File: config.mk
export PLATFORM = asap7
export DESIGN_NAME = reg_file_dump_engine
export DESIGN_NICKNAME = d
export VERILOG_FILES = /design/src/rtl/reg_file_dump_engine.sv
export SDC_FILE = /design/constraint.sdc
export NUM_CORES = 1
export LEC_CHECK = 0
export ABC_CLOCK_PERIOD_IN_PS = 270
export BUFFER_PORTS_ARGS = -buffer_cell BUFx2_ASAP7_75t_R
export CAP_MARGIN = 20
export CORE_MARGIN = 2
export CORE_UTILIZATION = 29
export CORNER = TC
export CTS_CLUSTER_SIZE = 12
export DETAILED_ROUTE_END_ITERATION = 6
export GPL_TIMING_DRIVEN = 0
export PLACE_DENSITY = 0.59
export SLEW_MARGIN = 40
export SYNTH_ARGS = -nofsm -noshare
export SYNTH_HDL_FRONTEND = slang
export SYNTH_SLANG_ARGS = --single-unit
File: constraint.sdc
# times in ps, capacitances in fF
create_clock -name i_clk -period 270 [get_ports i_clk]
set_input_delay 40.5 -clock i_clk [delete_from_list [all_inputs] [get_ports i_clk]]
set_output_delay 40.5 -clock i_clk [all_outputs]
set_load 0.5 [all_outputs]
File: src/rtl/reg_file_dump_engine.sv
// rtl/reg_file_dump_engine.sv - read-side dump master streaming a wrapping register range
// Fetches two registers per FETCH cycle over both reg_file read ports, then emits them as beats.
module reg_file_dump_engine #(
  parameter int ADDR_WIDTH = 3,
  parameter int REG_WIDTH  = 32
) (
  input  logic                  i_clk,
  input  logic                  i_rst_n,
  input  logic                  i_start,
  input  logic [ADDR_WIDTH-1:0] i_base_addr,
  input  logic [ADDR_WIDTH:0]   i_count,
  output logic                  o_busy,
  output logic                  o_done,
  output logic [ADDR_WIDTH-1:0] o_reg_a_addr_r,
  output logic [ADDR_WIDTH-1:0] o_reg_b_addr_r,
  input  logic [REG_WIDTH-1:0]  i_reg_a_val_r,
  input  logic [REG_WIDTH-1:0]  i_reg_b_val_r,
  output logic [REG_WIDTH-1:0]  o_data,
  output logic [ADDR_WIDTH-1:0] o_data_addr,
  output logic                  o_data_last,
  output logic                  o_data_valid,
  input  logic                  i_data_ready
);

  localparam int NUM_REGS = 1 << ADDR_WIDTH;
  localparam logic [ADDR_WIDTH:0] MAX_COUNT = (ADDR_WIDTH + 1)'(NUM_REGS);
  localparam logic [ADDR_WIDTH:0] ONE       = (ADDR_WIDTH + 1)'(1);
  localparam logic [ADDR_WIDTH:0] TWO       = (ADDR_WIDTH + 1)'(2);

  typedef enum logic [2:0] {
    IDLE,
    FETCH,
    SEND_A,
    SEND_B,
    DONE
  } state_t;

  state_t                state;
  logic [ADDR_WIDTH-1:0] ptr;
  logic [ADDR_WIDTH:0]   remaining;
  logic [REG_WIDTH-1:0]  buf_b;
  logic [ADDR_WIDTH:0]   count_clamped;

  assign count_clamped = (i_count > MAX_COUNT) ? MAX_COUNT : i_count;

  // Beat outputs are loaded one state ahead so they are already stable when valid rises.
  always_ff @(posedge i_clk or negedge i_rst_n) begin
    if (!i_rst_n) begin
      state          <= IDLE;
      ptr            <= '0;
      remaining      <= '0;
      buf_b          <= '0;
      o_busy         <= 1'b0;
      o_done         <= 1'b0;
      o_reg_a_addr_r <= '0;
      o_reg_b_addr_r <= '0;
      o_data         <= '0;
      o_data_addr    <= '0;
      o_data_last    <= 1'b0;
      o_data_valid   <= 1'b0;
    end else begin
      case (state)
        IDLE: begin
          o_done <= 1'b0;
          if (i_start) begin
            o_busy <= 1'b1;
            if (count_clamped != '0) begin
              ptr            <= i_base_addr;
              remaining      <= count_clamped;
              o_reg_a_addr_r <= i_base_addr;
              o_reg_b_addr_r <= i_base_addr + ADDR_WIDTH'(1);
              state          <= FETCH;
            end else begin
              o_done <= 1'b1;
              state  <= DONE;
            end
          end
        end
        FETCH: begin
          buf_b        <= i_reg_b_val_r;
          o_data       <= i_reg_a_val_r;
          o_data_addr  <= ptr;
          o_data_last  <= (remaining == ONE);
          o_data_valid <= 1'b1;
          state        <= SEND_A;
        end
        SEND_A: begin
          if (i_data_ready) begin
            if (remaining == ONE) begin
              o_data_valid <= 1'b0;
              o_data_last  <= 1'b0;
              o_done       <= 1'b1;
              state        <= DONE;
            end else begin
              o_data      <= buf_b;
              o_data_addr <= ptr + ADDR_WIDTH'(1);
              o_data_last <= (remaining == TWO);
              state       <= SEND_B;
            end
          end
        end
        SEND_B: begin
          if (i_data_ready) begin
            o_data_valid <= 1'b0;
            o_data_last  <= 1'b0;
            if (remaining == TWO) begin
              o_done <= 1'b1;
              state  <= DONE;
            end else begin
              remaining      <= remaining - TWO;
              ptr            <= ptr + ADDR_WIDTH'(2);
              o_reg_a_addr_r <= ptr + ADDR_WIDTH'(2);
              o_reg_b_addr_r <= ptr + ADDR_WIDTH'(3);
              state          <= FETCH;
            end
          end
        end
        DONE: begin
          o_done <= 1'b0;
          o_busy <= 1'b0;
          state  <= IDLE;
        end
        default: state <= IDLE;
      endcase
    end
  end

endmodule

==> out/metrics.yaml, run 1 <==
placed_cells: 776
yosysTopAreaCellShare_pct: 48.3
die-area_um2: 364
outcome: "finished, violations left"
viasPerCell: 5.98
grt_usage_pct: 5.77
rsz0062_at_grt: "yes"
clk_latency_ps: 65
fmax_mhz: 3680
grt_max_degree: 35
cts.reportedPaths.clkPinSlew_ps: 27
r2r-start: "state[2]"
yosys.area.top_type: "DFFASRHQNx1"
required_ps: 317
m4WireLength_um: 155
setup_slack_ps: -2.08
synth_comb_area_leader: "simple AND/OR/NAND/NOR gates"
core_um2: 223
ys_ff_latch: 84
cp_data_arrival_time_ps: 320
vdd_drop_max_v: 0.00539
synthSimpleGateAreaFrac_pct: 24.3
dp_hpwl_um: 1290
dr.first_iter.drc_count: 94
finClkSkew_ps: 4.74
start_util_pct: 29.6
report.final.hold_viol_count: 0
stdcell_count: 853
drt-m2-wl_um: 697
worst_pin_slew_ps: 65.1
synthMostInstantiatedCell: "DFFASRHQNx1"
die_w_um: 19.1
m3_length_um: 815
timing.hold.ws_ps: 7.58
ys.flop_type: "DFFASRHQNx1"
insertedDiodeCount: 0
synth_commonest_cells: "DFFASRHQNx1 (84), AO21x1 (53), INVx1 (52)"
max-cap-violations: 0
clockRootBuffer: "BUFx4"
synth-adder-area-share_pct: 0
critPathLaunch: "state[2]"
synth_warnings: 1
dr.pass1.iters: 4
synth_top_cells_by_area: "DFFASRHQNx1 (48%), AO21x1 (7.0%), AOI21x1 (5.8%)"
violations: "negative setup slack"
netlist-cell-type-count: 37
antenna_left: 0
p_leak_nw: 64.1
cts_buffers: 9
path_class: "reg2reg"
num_rows: 55
finalCritPeriodShare_pct: 101
fin_nets: 813
min_from: "i_count[0]"
finalMaxSlewViolations: 0
async_reset_ff_share_pct: 100
drive_gt1_share_pct: 40.5
startpoint_type: "flip-flop"
synth_compound_area_share_pct: 17.5
grt_pass1_wl_um: 2660
ios: 120
place_congestion: 0.530
vias: 5105
postPlaceCellArea_um2: 82.2
drt-wirelength-per-cell_um: 2.05
portBuffers: 119
hp-class: "in2reg"
crit_fanout: 5
cp-end-kind: "flip-flop"
htreeDepth: 3
synthToLayoutAreaGrowth_pct: 36.3
setup_viol: 1
drc: 0
finish.instance_area_um2: 89.9
grt_overflow: 0
ys_seq_area_share_pct: 48.3
clock-sinks: 84
synth_cells: 462
grt_pass1_vias: 4784
synth_xor_area_share_pct: 1.22
relSlewSlack_pct: 79.7
tritoncts: "built"
syn_area_per_cell_um2: 0.143
finalWirelength_um: 1750
clock_path_buffers: 2
power.density_mw_per_mm2: 26900
dieHeight_um: 19.1
fin_crit_ps: 272
netlist_area_um2: 66.0
p_total_mw: 2.42
what timing repair did:
item	4_1_cts	5_1_grt
gates resized for setup	14	19
cloned	2	1
pin swaps	8	8
hold buffers	35	0
hold endpoints to repair	58	0
setup buffers	15	9
endpoints found under the setup margin	43	40
state kept, by name, indices dropped and copies added, names as in the netlist:
| register | cells |
|---|---|
| remaining | 4 |
| o_busy | 1 |
| o_reg_b_addr_r | 3 |
| o_done | 1 |
| o_data_valid | 1 |
| ptr | 3 |
| buf_b | 32 |
| o_data_last | 1 |
| o_data_addr | 3 |
| o_data | 32 |
| state | 3 |
area by class of cell:
class,instances,area (um2)
clock buffer,14,1.65
buffer,30,3.65
timing repair buffer,183,14.5
inverter,55,2.52
tap,110,3.21
multi-input combinational,291,28.7
tie,84,3.67
fill,1201,133
sequential,84,31.8
clock inverter,2,0.175
metrics by stage:
stage	TNS (ps)	setup WS, ps	utilization [%]
after global placement	-857	-29.9	36.6
after detailed placement	-881	-30.4	36.9
after global routing	-162	-7.15	40.3
after CTS	-3.59	-1.83	39.7
final	-2.08	-2.08	40.3
after floorplan	-90.5	-4.51	-
power breakdown:
group | internal [mW] | switching, mW | total [mW]
clock | 0.114 | 0.129 | 0.243
combinational | 0.735 | 0.676 | 1.41
sequential | 0.641 | 0.125 | 0.766
logic make-up (layout without fill, tap and decap cells):
kind of cell              after synthesis  count (layout)
DFF                                    84              84
xor gates and xnor gates                5               5
AOI/OAI and AO/OA                     112             112
and+or+nand+nor                       174             174
buffers and inverters                  86             284
other                                   1              84
final timing paths:
check                                  to  slack (ps)  cells past startpoint
setup / recovery           o_data_addr[2]          -2                      6
hold reg to reg                o_data[27]          57                      1
hold / removal               remaining[0]           8                      3
setup reg to reg           o_data_addr[2]          -2                      6
min in group asynchronous    remaining[0]          12                      3
max in group asynchronous       buf_b[30]         185                      4
critical path: stages (launching register included):
cell and delay (ps):
DFFASRHQNx1 82, INVx1 20, OR3x2 46, BUFx6f 26, OR3x1 30, XNOR2x2 30, OA21x2 20
layout by cell type, fill, tap and decap left out, types with 2 or more instances in the layout:
cell type      n
AND2x2         5
AND3x1         7
AND3x4         3
AND4x1        35
AO21x1        52
AO21x2         2
AO22x1         2
AO32x1         2
AOI21x1       33
AOI22x1        2
BUFx10         2
BUFx12f        3
BUFx16f        2
BUFx2        164
BUFx3         28
BUFx4         11
BUFx4f         3
BUFx6f        13
DFFASRHQNx1   84
INVx1         52
INVx4          2
NAND2x1       41
NAND2x2        3
NOR2x1        37
OA211x2        4
OA21x2        10
OAI21x1        2
OR2x2         32
OR3x1          6
OR3x2          2
OR4x1          2
TIEHIx1       84
XNOR2x2        4
layer usage:
| layer | global-route usage [%] | part of all wire [%] |
|---|---|---|
| M2 | 13.0 | 40 |
| M3 | 11.0 | 47 |
| M5 | 2.02 | 4.5 |
| M7 | 0 | 0 |
| M4 | 2.25 | 8.9 |
| M6 | 0 | 0 |
Note: power is estimated with default switching activity, not from simulation.
==> run 2, diff against run 1 <==
ABC_CLOCK_PERIOD_IN_PS = default   (was 270)
CORE_UTILIZATION = 35   (was 29)
HOLD_SLACK_MARGIN = 15.0   (was default)
PLACE_DENSITY = 0.66   (was 0.59)
==> run 2 against run 1 <==
  * The run still ends with negative setup slack unresolved
  * Highest routed layer unchanged
  * Largest power group unchanged
  * Global-route usage increased by 0.71 points
  * Flip-flop and latch count unchanged
  * Die area decreased by 14%
  * Sequential power increased by 0.5%
==> out/metrics.yaml, run 2 (synthesis gave the netlist of run 1 again) <==
cp_data_arrival_time_ps: 322
grt_usage_pct: 6.48
cts.reportedPaths.clkPinSlew_ps: 26
start_util_pct: 35.8
die_w_um: 17.7
final_cell_mix: "BUFx2 (201), DFFASRHQNx1 (84), TIEHIx1 (84), INVx1 (52), AO21x1 (52)"
fillCellCount: 972
timing.hold.ws_ps: 18.7
cts_buffers: 9
top_regs: "buf_b x32, o_data x32, remaining x4"
finalWirelength_um: 1690
drc: 0
cp_num_buf_inv: 2
drt-m2-wl_um: 622
finalMaxSlewViolations: 0
clock-sinks: 84
violations: "negative setup slack"
register_area_um2: 31.8
antenna_left: 0
num_rows: 50
relSlewSlack_pct: 57.1
clk_latency_ps: 65
max-cap-violations: 0
slowest_stage: "DFFASRHQNx1"
m4WireLength_um: 181
setup_viol: 2
htreeDepth: 3
worst_pin_slew_ps: 137
synthToLayoutAreaGrowth_pct: 40.2
finClkSkew_ps: 4.53
vdd_drop_max_v: 0.00518
multi_input_area_um2: 28.7
path_cells: "BUFx3 > AND4x1 > AO21x2 > BUFx2 > OA21x2 > OA22x2"
grt_overflow: 0
fin_nets: 849
insertedDiodeCount: 0
dp_hpwl_um: 1260
cp-end-kind: "flip-flop"
grt_max_degree: 30
finalCritPeriodShare_pct: 101
crit_family: "flip-flops"
fin_crit_ps: 274
core_um2: 184
report.final.hold_viol_count: 0
p_leak_nw: 66.9
pre_cts_ws_ps: -29.7
power.density_mw_per_mm2: 26400
viasPerCell: 5.98
setup_slack_ps: -3.50
drt-wirelength-per-cell_um: 1.92
clock_path_buffers: 2
fmax_mhz: 3660
drive_gt1_share_pct: 43.1
die-area_um2: 314
placed_cells: 766
top_layer: "M5"
m3_length_um: 807
stdcell_count: 879
dieHeight_um: 17.7
crit_fanout: 10
outcome: "finished, violations left"
ios: 120
path_class: "reg2reg"
tritoncts: "built"
rsz0062_at_grt: "yes"
place_congestion: 0.559
hp-class: "in2reg"
dr.first_iter.drc_count: 80
grt_pass1_vias: 5147
final_common_cell: "BUFx2"
vias: 5258
max_stage_delay_ps: 78
grt_pass1_wl_um: 2650
required_ps: 318
portBuffers: 119
utilization_pct: 50.1
dr.pass1.iters: 4
startpoint_type: "flip-flop"
clockRootBuffer: "BUFx4"
## run 2: area by class of cell
class	count	area share [%]
buffer	31	4.15
clock inverter	2	0.158
clock buffer	14	1.92
tap	100	3.15
inverter	55	2.73
tie	84	3.97
multi-input combinational	291	31.0
sequential	84	34.4
timing repair buffer	218	18.4
## run 2: path summary, 6_finish.rpt
kind	from	end	cells past startpoint	slack, ps
min reg2reg	o_data[10]	o_data[10]	1	56
min	i_count[3]	remaining[3]	4	19
max in group asynchronous	i_rst_n	buf_b[16]	4	184
min in group asynchronous	i_rst_n	ptr[0]	4	20
max reg2reg	state[2]	ptr[2]	6	-4
max	state[2]	ptr[2]	6	-4
## run 2: through the flow
stage / cell area, um2 / power, mW / setup TNS (ps)
finish: 92.5 / 2.45 / -4.20
CTS: 91.2 / 2.41 / 0
global placement: 81.2 / 2.02 / -748
floorplan: 69.6 / 1.77 / -90.5
detailed placement: 81.9 / 2.04 / -851
global route: 92.5 / 2.55 / -212
## run 2: report_power, final
group / total, mW / internal (mW) / switching, mW
logic: 1.42 / 0.751 / 0.673
registers: 0.770 / 0.641 / 0.129
clock network: 0.251 / 0.125 / 0.126
## run 2: worst min-delay path, cell delays in order
cell and delay [ps]:
BUFx2 16, NOR2x1 16, AO21x1 19, AOI22x1 9
## run 2: what timing repair did
action	in CTS	in global routing
pin swaps	5	2
setup endpoints to repair	42	57
gates resized for setup	16	18
gates cloned	2	2
endpoints found under the hold margin	65	1
setup buffers	16	6
hold buffers	71	1
## run 2: metal layers
layer  vias to the layer above  track usage [%]
M7                           -                0
M6                           0                0
M5                           0             2.48
M4                          79             2.40
M3                         318             12.8
M2                        2797             13.9
M1                        2064                -
==> run 3, diff against run 2 <==
ABC_AREA = 1   (was default)
==> run 3 against run 2 <==
  * Sequential power is 7.1% lower
  * Clock skew fell by 0.13 ps
  * Sequential share of layout area shrank 1.9 points
  * Final area increased by 6.0%
  * Synthesized area rose by 4.2%
  * Critical endpoint is now ptr[1]
  * Worst setup slack improved by 11 ps
  * The run now ends clean
  * Largest cell class unchanged
  * Critical path depth increased by 1
  * Register-to-register slack gained 11 ps
  * Die area grew 3.3%
  * Via count is 5.7% higher
  * First-iteration DRC count grew 74%
==> out/metrics.yaml, run 3 <==
outcome: "complete, no violations"
max-cap-violations: 0
dieHeight_um: 18.0
fin_crit_ps: 263
grt_pass1_vias: 5448
async_reset_ff_share_pct: 100
grt_overflow: 0
vdd_drop_max_v: 0.00633
path_class: "reg2reg"
synthToLayoutAreaGrowth_pct: 42.5
ios: 120
worst_pin_slew_ps: 87.3
critPathLaunch: "state[0]"
fin_nets: 912
finalWirelength_um: 1770
synth_warnings: 1
finClkSkew_ps: 4.40
m3_length_um: 848
crit_fanout: 9
yosys.area.top_type: "DFFASRHQNx1"
antenna_left: 0
top_regs: "buf_b x32, o_data x32, remaining x4"
portBuffers: 119
die-area_um2: 325
clock_path_buffers: 2
fmax_mhz: 3810
setup_viol: 0
fillCellCount: 1010
report.final.hold_viol_count: 0
tritoncts: "built"
rsz0062_at_grt: "yes"
grt_pass1_wl_um: 2740
timing.hold.ws_ps: 22.9
hp-class: "in2reg"
cts_buffers: 9
startpoint_type: "flip-flop"
synth_cells: 483
dr.pass1.iters: 4
relSlewSlack_pct: 72.7
crit_end: "ptr[1]"
cp-end-kind: "flip-flop"
r2r-start: "state[0]"
start_util_pct: 35.8
setup_slack_ps: 7.30
core_um2: 192
ys.flop_type: "DFFASRHQNx1"
dr.first_iter.drc_count: 139
final_common_cell: "BUFx2"
synthMostInstantiatedCell: "OAI21x1"
r2r_cells: 7
finalMaxSlewViolations: 0
drt-wirelength-per-cell_um: 1.87
clock-sinks: 84
viasPerCell: 5.89
place_congestion: 0.556
grt_usage_pct: 6.61
htreeDepth: 3
dp_hpwl_um: 1310
synth_commonest_cells: "OAI21x1 (100), DFFASRHQNx1 (84), NOR2x1 (79)"
pre_cts_ws_ps: -33.4
num_rows: 51
synth_top_cells_by_area: "DFFASRHQNx1 (46%), OAI21x1 (17%), NOR2x1 (10%)"
grt_max_degree: 35
m4WireLength_um: 164
rrSetupSlack_ps: 7
yosysTopAreaCellShare_pct: 46.3
final_cell_mix: "BUFx2 (246), OAI21x1 (100), DFFASRHQNx1 (84), TIEHIx1 (84), NOR2x1 (77)"
cp_data_arrival_time_ps: 309
clk_latency_ps: 65
required_ps: 316
insertedDiodeCount: 0
reg2reg_to: "ptr[1]"
drt-m2-wl_um: 679
syn_area_per_cell_um2: 0.142
cts.reportedPaths.clkPinSlew_ps: 27
netlist-cell-type-count: 26
clockRootBuffer: "BUFx4"
ys_ff_latch: 84
die_w_um: 18.0
netlist_area_um2: 68.8
vias: 5557
ys_seq_area_share_pct: 46.3
p_leak_nw: 66.7
placed_cells: 789
drc: 0
power.density_mw_per_mm2: 26600
drive_gt1_share_pct: 39.5
stdcell_count: 944
finalCritPeriodShare_pct: 97.3
-- run 3: changes by cell type in the layout (fill, tap and decap cells not counted), sizes merged, moves of 17 or more --
cell   previous run  this run
AND4             35         0
AO21             54        71
AOI21            33         6
BUF             263       302
NAND2            44        27
NOR2             37        80
OAI21             2       100
OR2              32         1
-- run 3: metrics by stage --
step / cell area [um2] / power [mW] / utilization (%) / TNS, ps
after global routing: 98.0 / 2.72 / 51.1 / -65.4
after floorplan: 72.5 / 1.95 / - / -371
after CTS: 96.1 / 2.55 / 50.1 / -0.230
final: 98.0 / 2.61 / 51.1 / 0
after global placement: 84.2 / 2.23 / 43.9 / -1153
after detailed placement: 84.8 / 2.24 / 44.2 / -1277
-- run 3: where the power goes --
group | internal (mW) | total [mW] | leakage [nW] | switching [mW]
registers | 0.623 | 0.715 | 14.2 | 0.0928
logic | 0.741 | 1.67 | 50.6 | 0.929
clock network | 0.0917 | 0.221 | 1.87 | 0.129
-- run 3: logic make-up after synthesis --
logic type / synth area share [%]
AO/OA/AOI/OAI: 28.0
AND/OR/NAND/NOR: 15.4
buffers and inverters: 8.55
flip-flops: 46.3
XOR/XNOR: 1.63
other: 0.0636
-- run 3: worst min-delay path by stage --
stage | startpoint | to | slack [ps] | cells past startpoint
2_1_floorplan | i_rst_n | buf_b[0] | 19 | 0
3_5_place_dp | i_rst_n | o_data[21] | 53 | 1
3_3_place_gp | i_data_ready | state[1] | 62 | 2
5_1_grt | i_reg_a_val_r[9] | o_data[9] | 19 | 5
4_1_cts | i_reg_a_val_r[7] | o_data[7] | 21 | 5
6_report | i_reg_a_val_r[9] | o_data[9] | 23 | 5
-- run 3: routing by layer --
layer	vias to the layer above	part of all wire, %	track usage, %
M1	2174	-	-
M2	2990	38	14.2
M3	297	48	13.3
M4	92	9.3	2.49
M5	4	4.2	2.26
M6	0	0	0
M7	-	0	0
-- run 3: final cells by class --
type | count | area [um2] | area share [%]
Sequential cell | 84 | 31.8 | 32.5
Multi-Input combinational cell | 306 | 31.5 | 32.1
Timing Repair Buffer | 261 | 20.1 | 20.5
Tie cell | 84 | 3.67 | 3.75
Buffer | 28 | 3.53 | 3.60
Tap cell | 102 | 2.97 | 3.04
Inverter | 63 | 2.83 | 2.89
Clock buffer | 13 | 1.34 | 1.37
Clock inverter | 3 | 0.248 | 0.253
-- run 3: critical path, cell delays in order, from the launching register on --
cell and delay (ps):
DFFASRHQNx1 74, INVx2 19, BUFx6f 22, NAND3x1 41
OAI21x1 24, NAND2x2 32, OAI21x1 18, OAI21x1 11
-- run 3: timing repair --
item                                    in CTS  in global routing
hold endpoints to repair                    91                  0
pin swaps                                    6                 12
resized for setup                            5                 16
setup buffers                               13                 14
hold buffers                               113                  0
endpoints found under the setup margin      77                 62
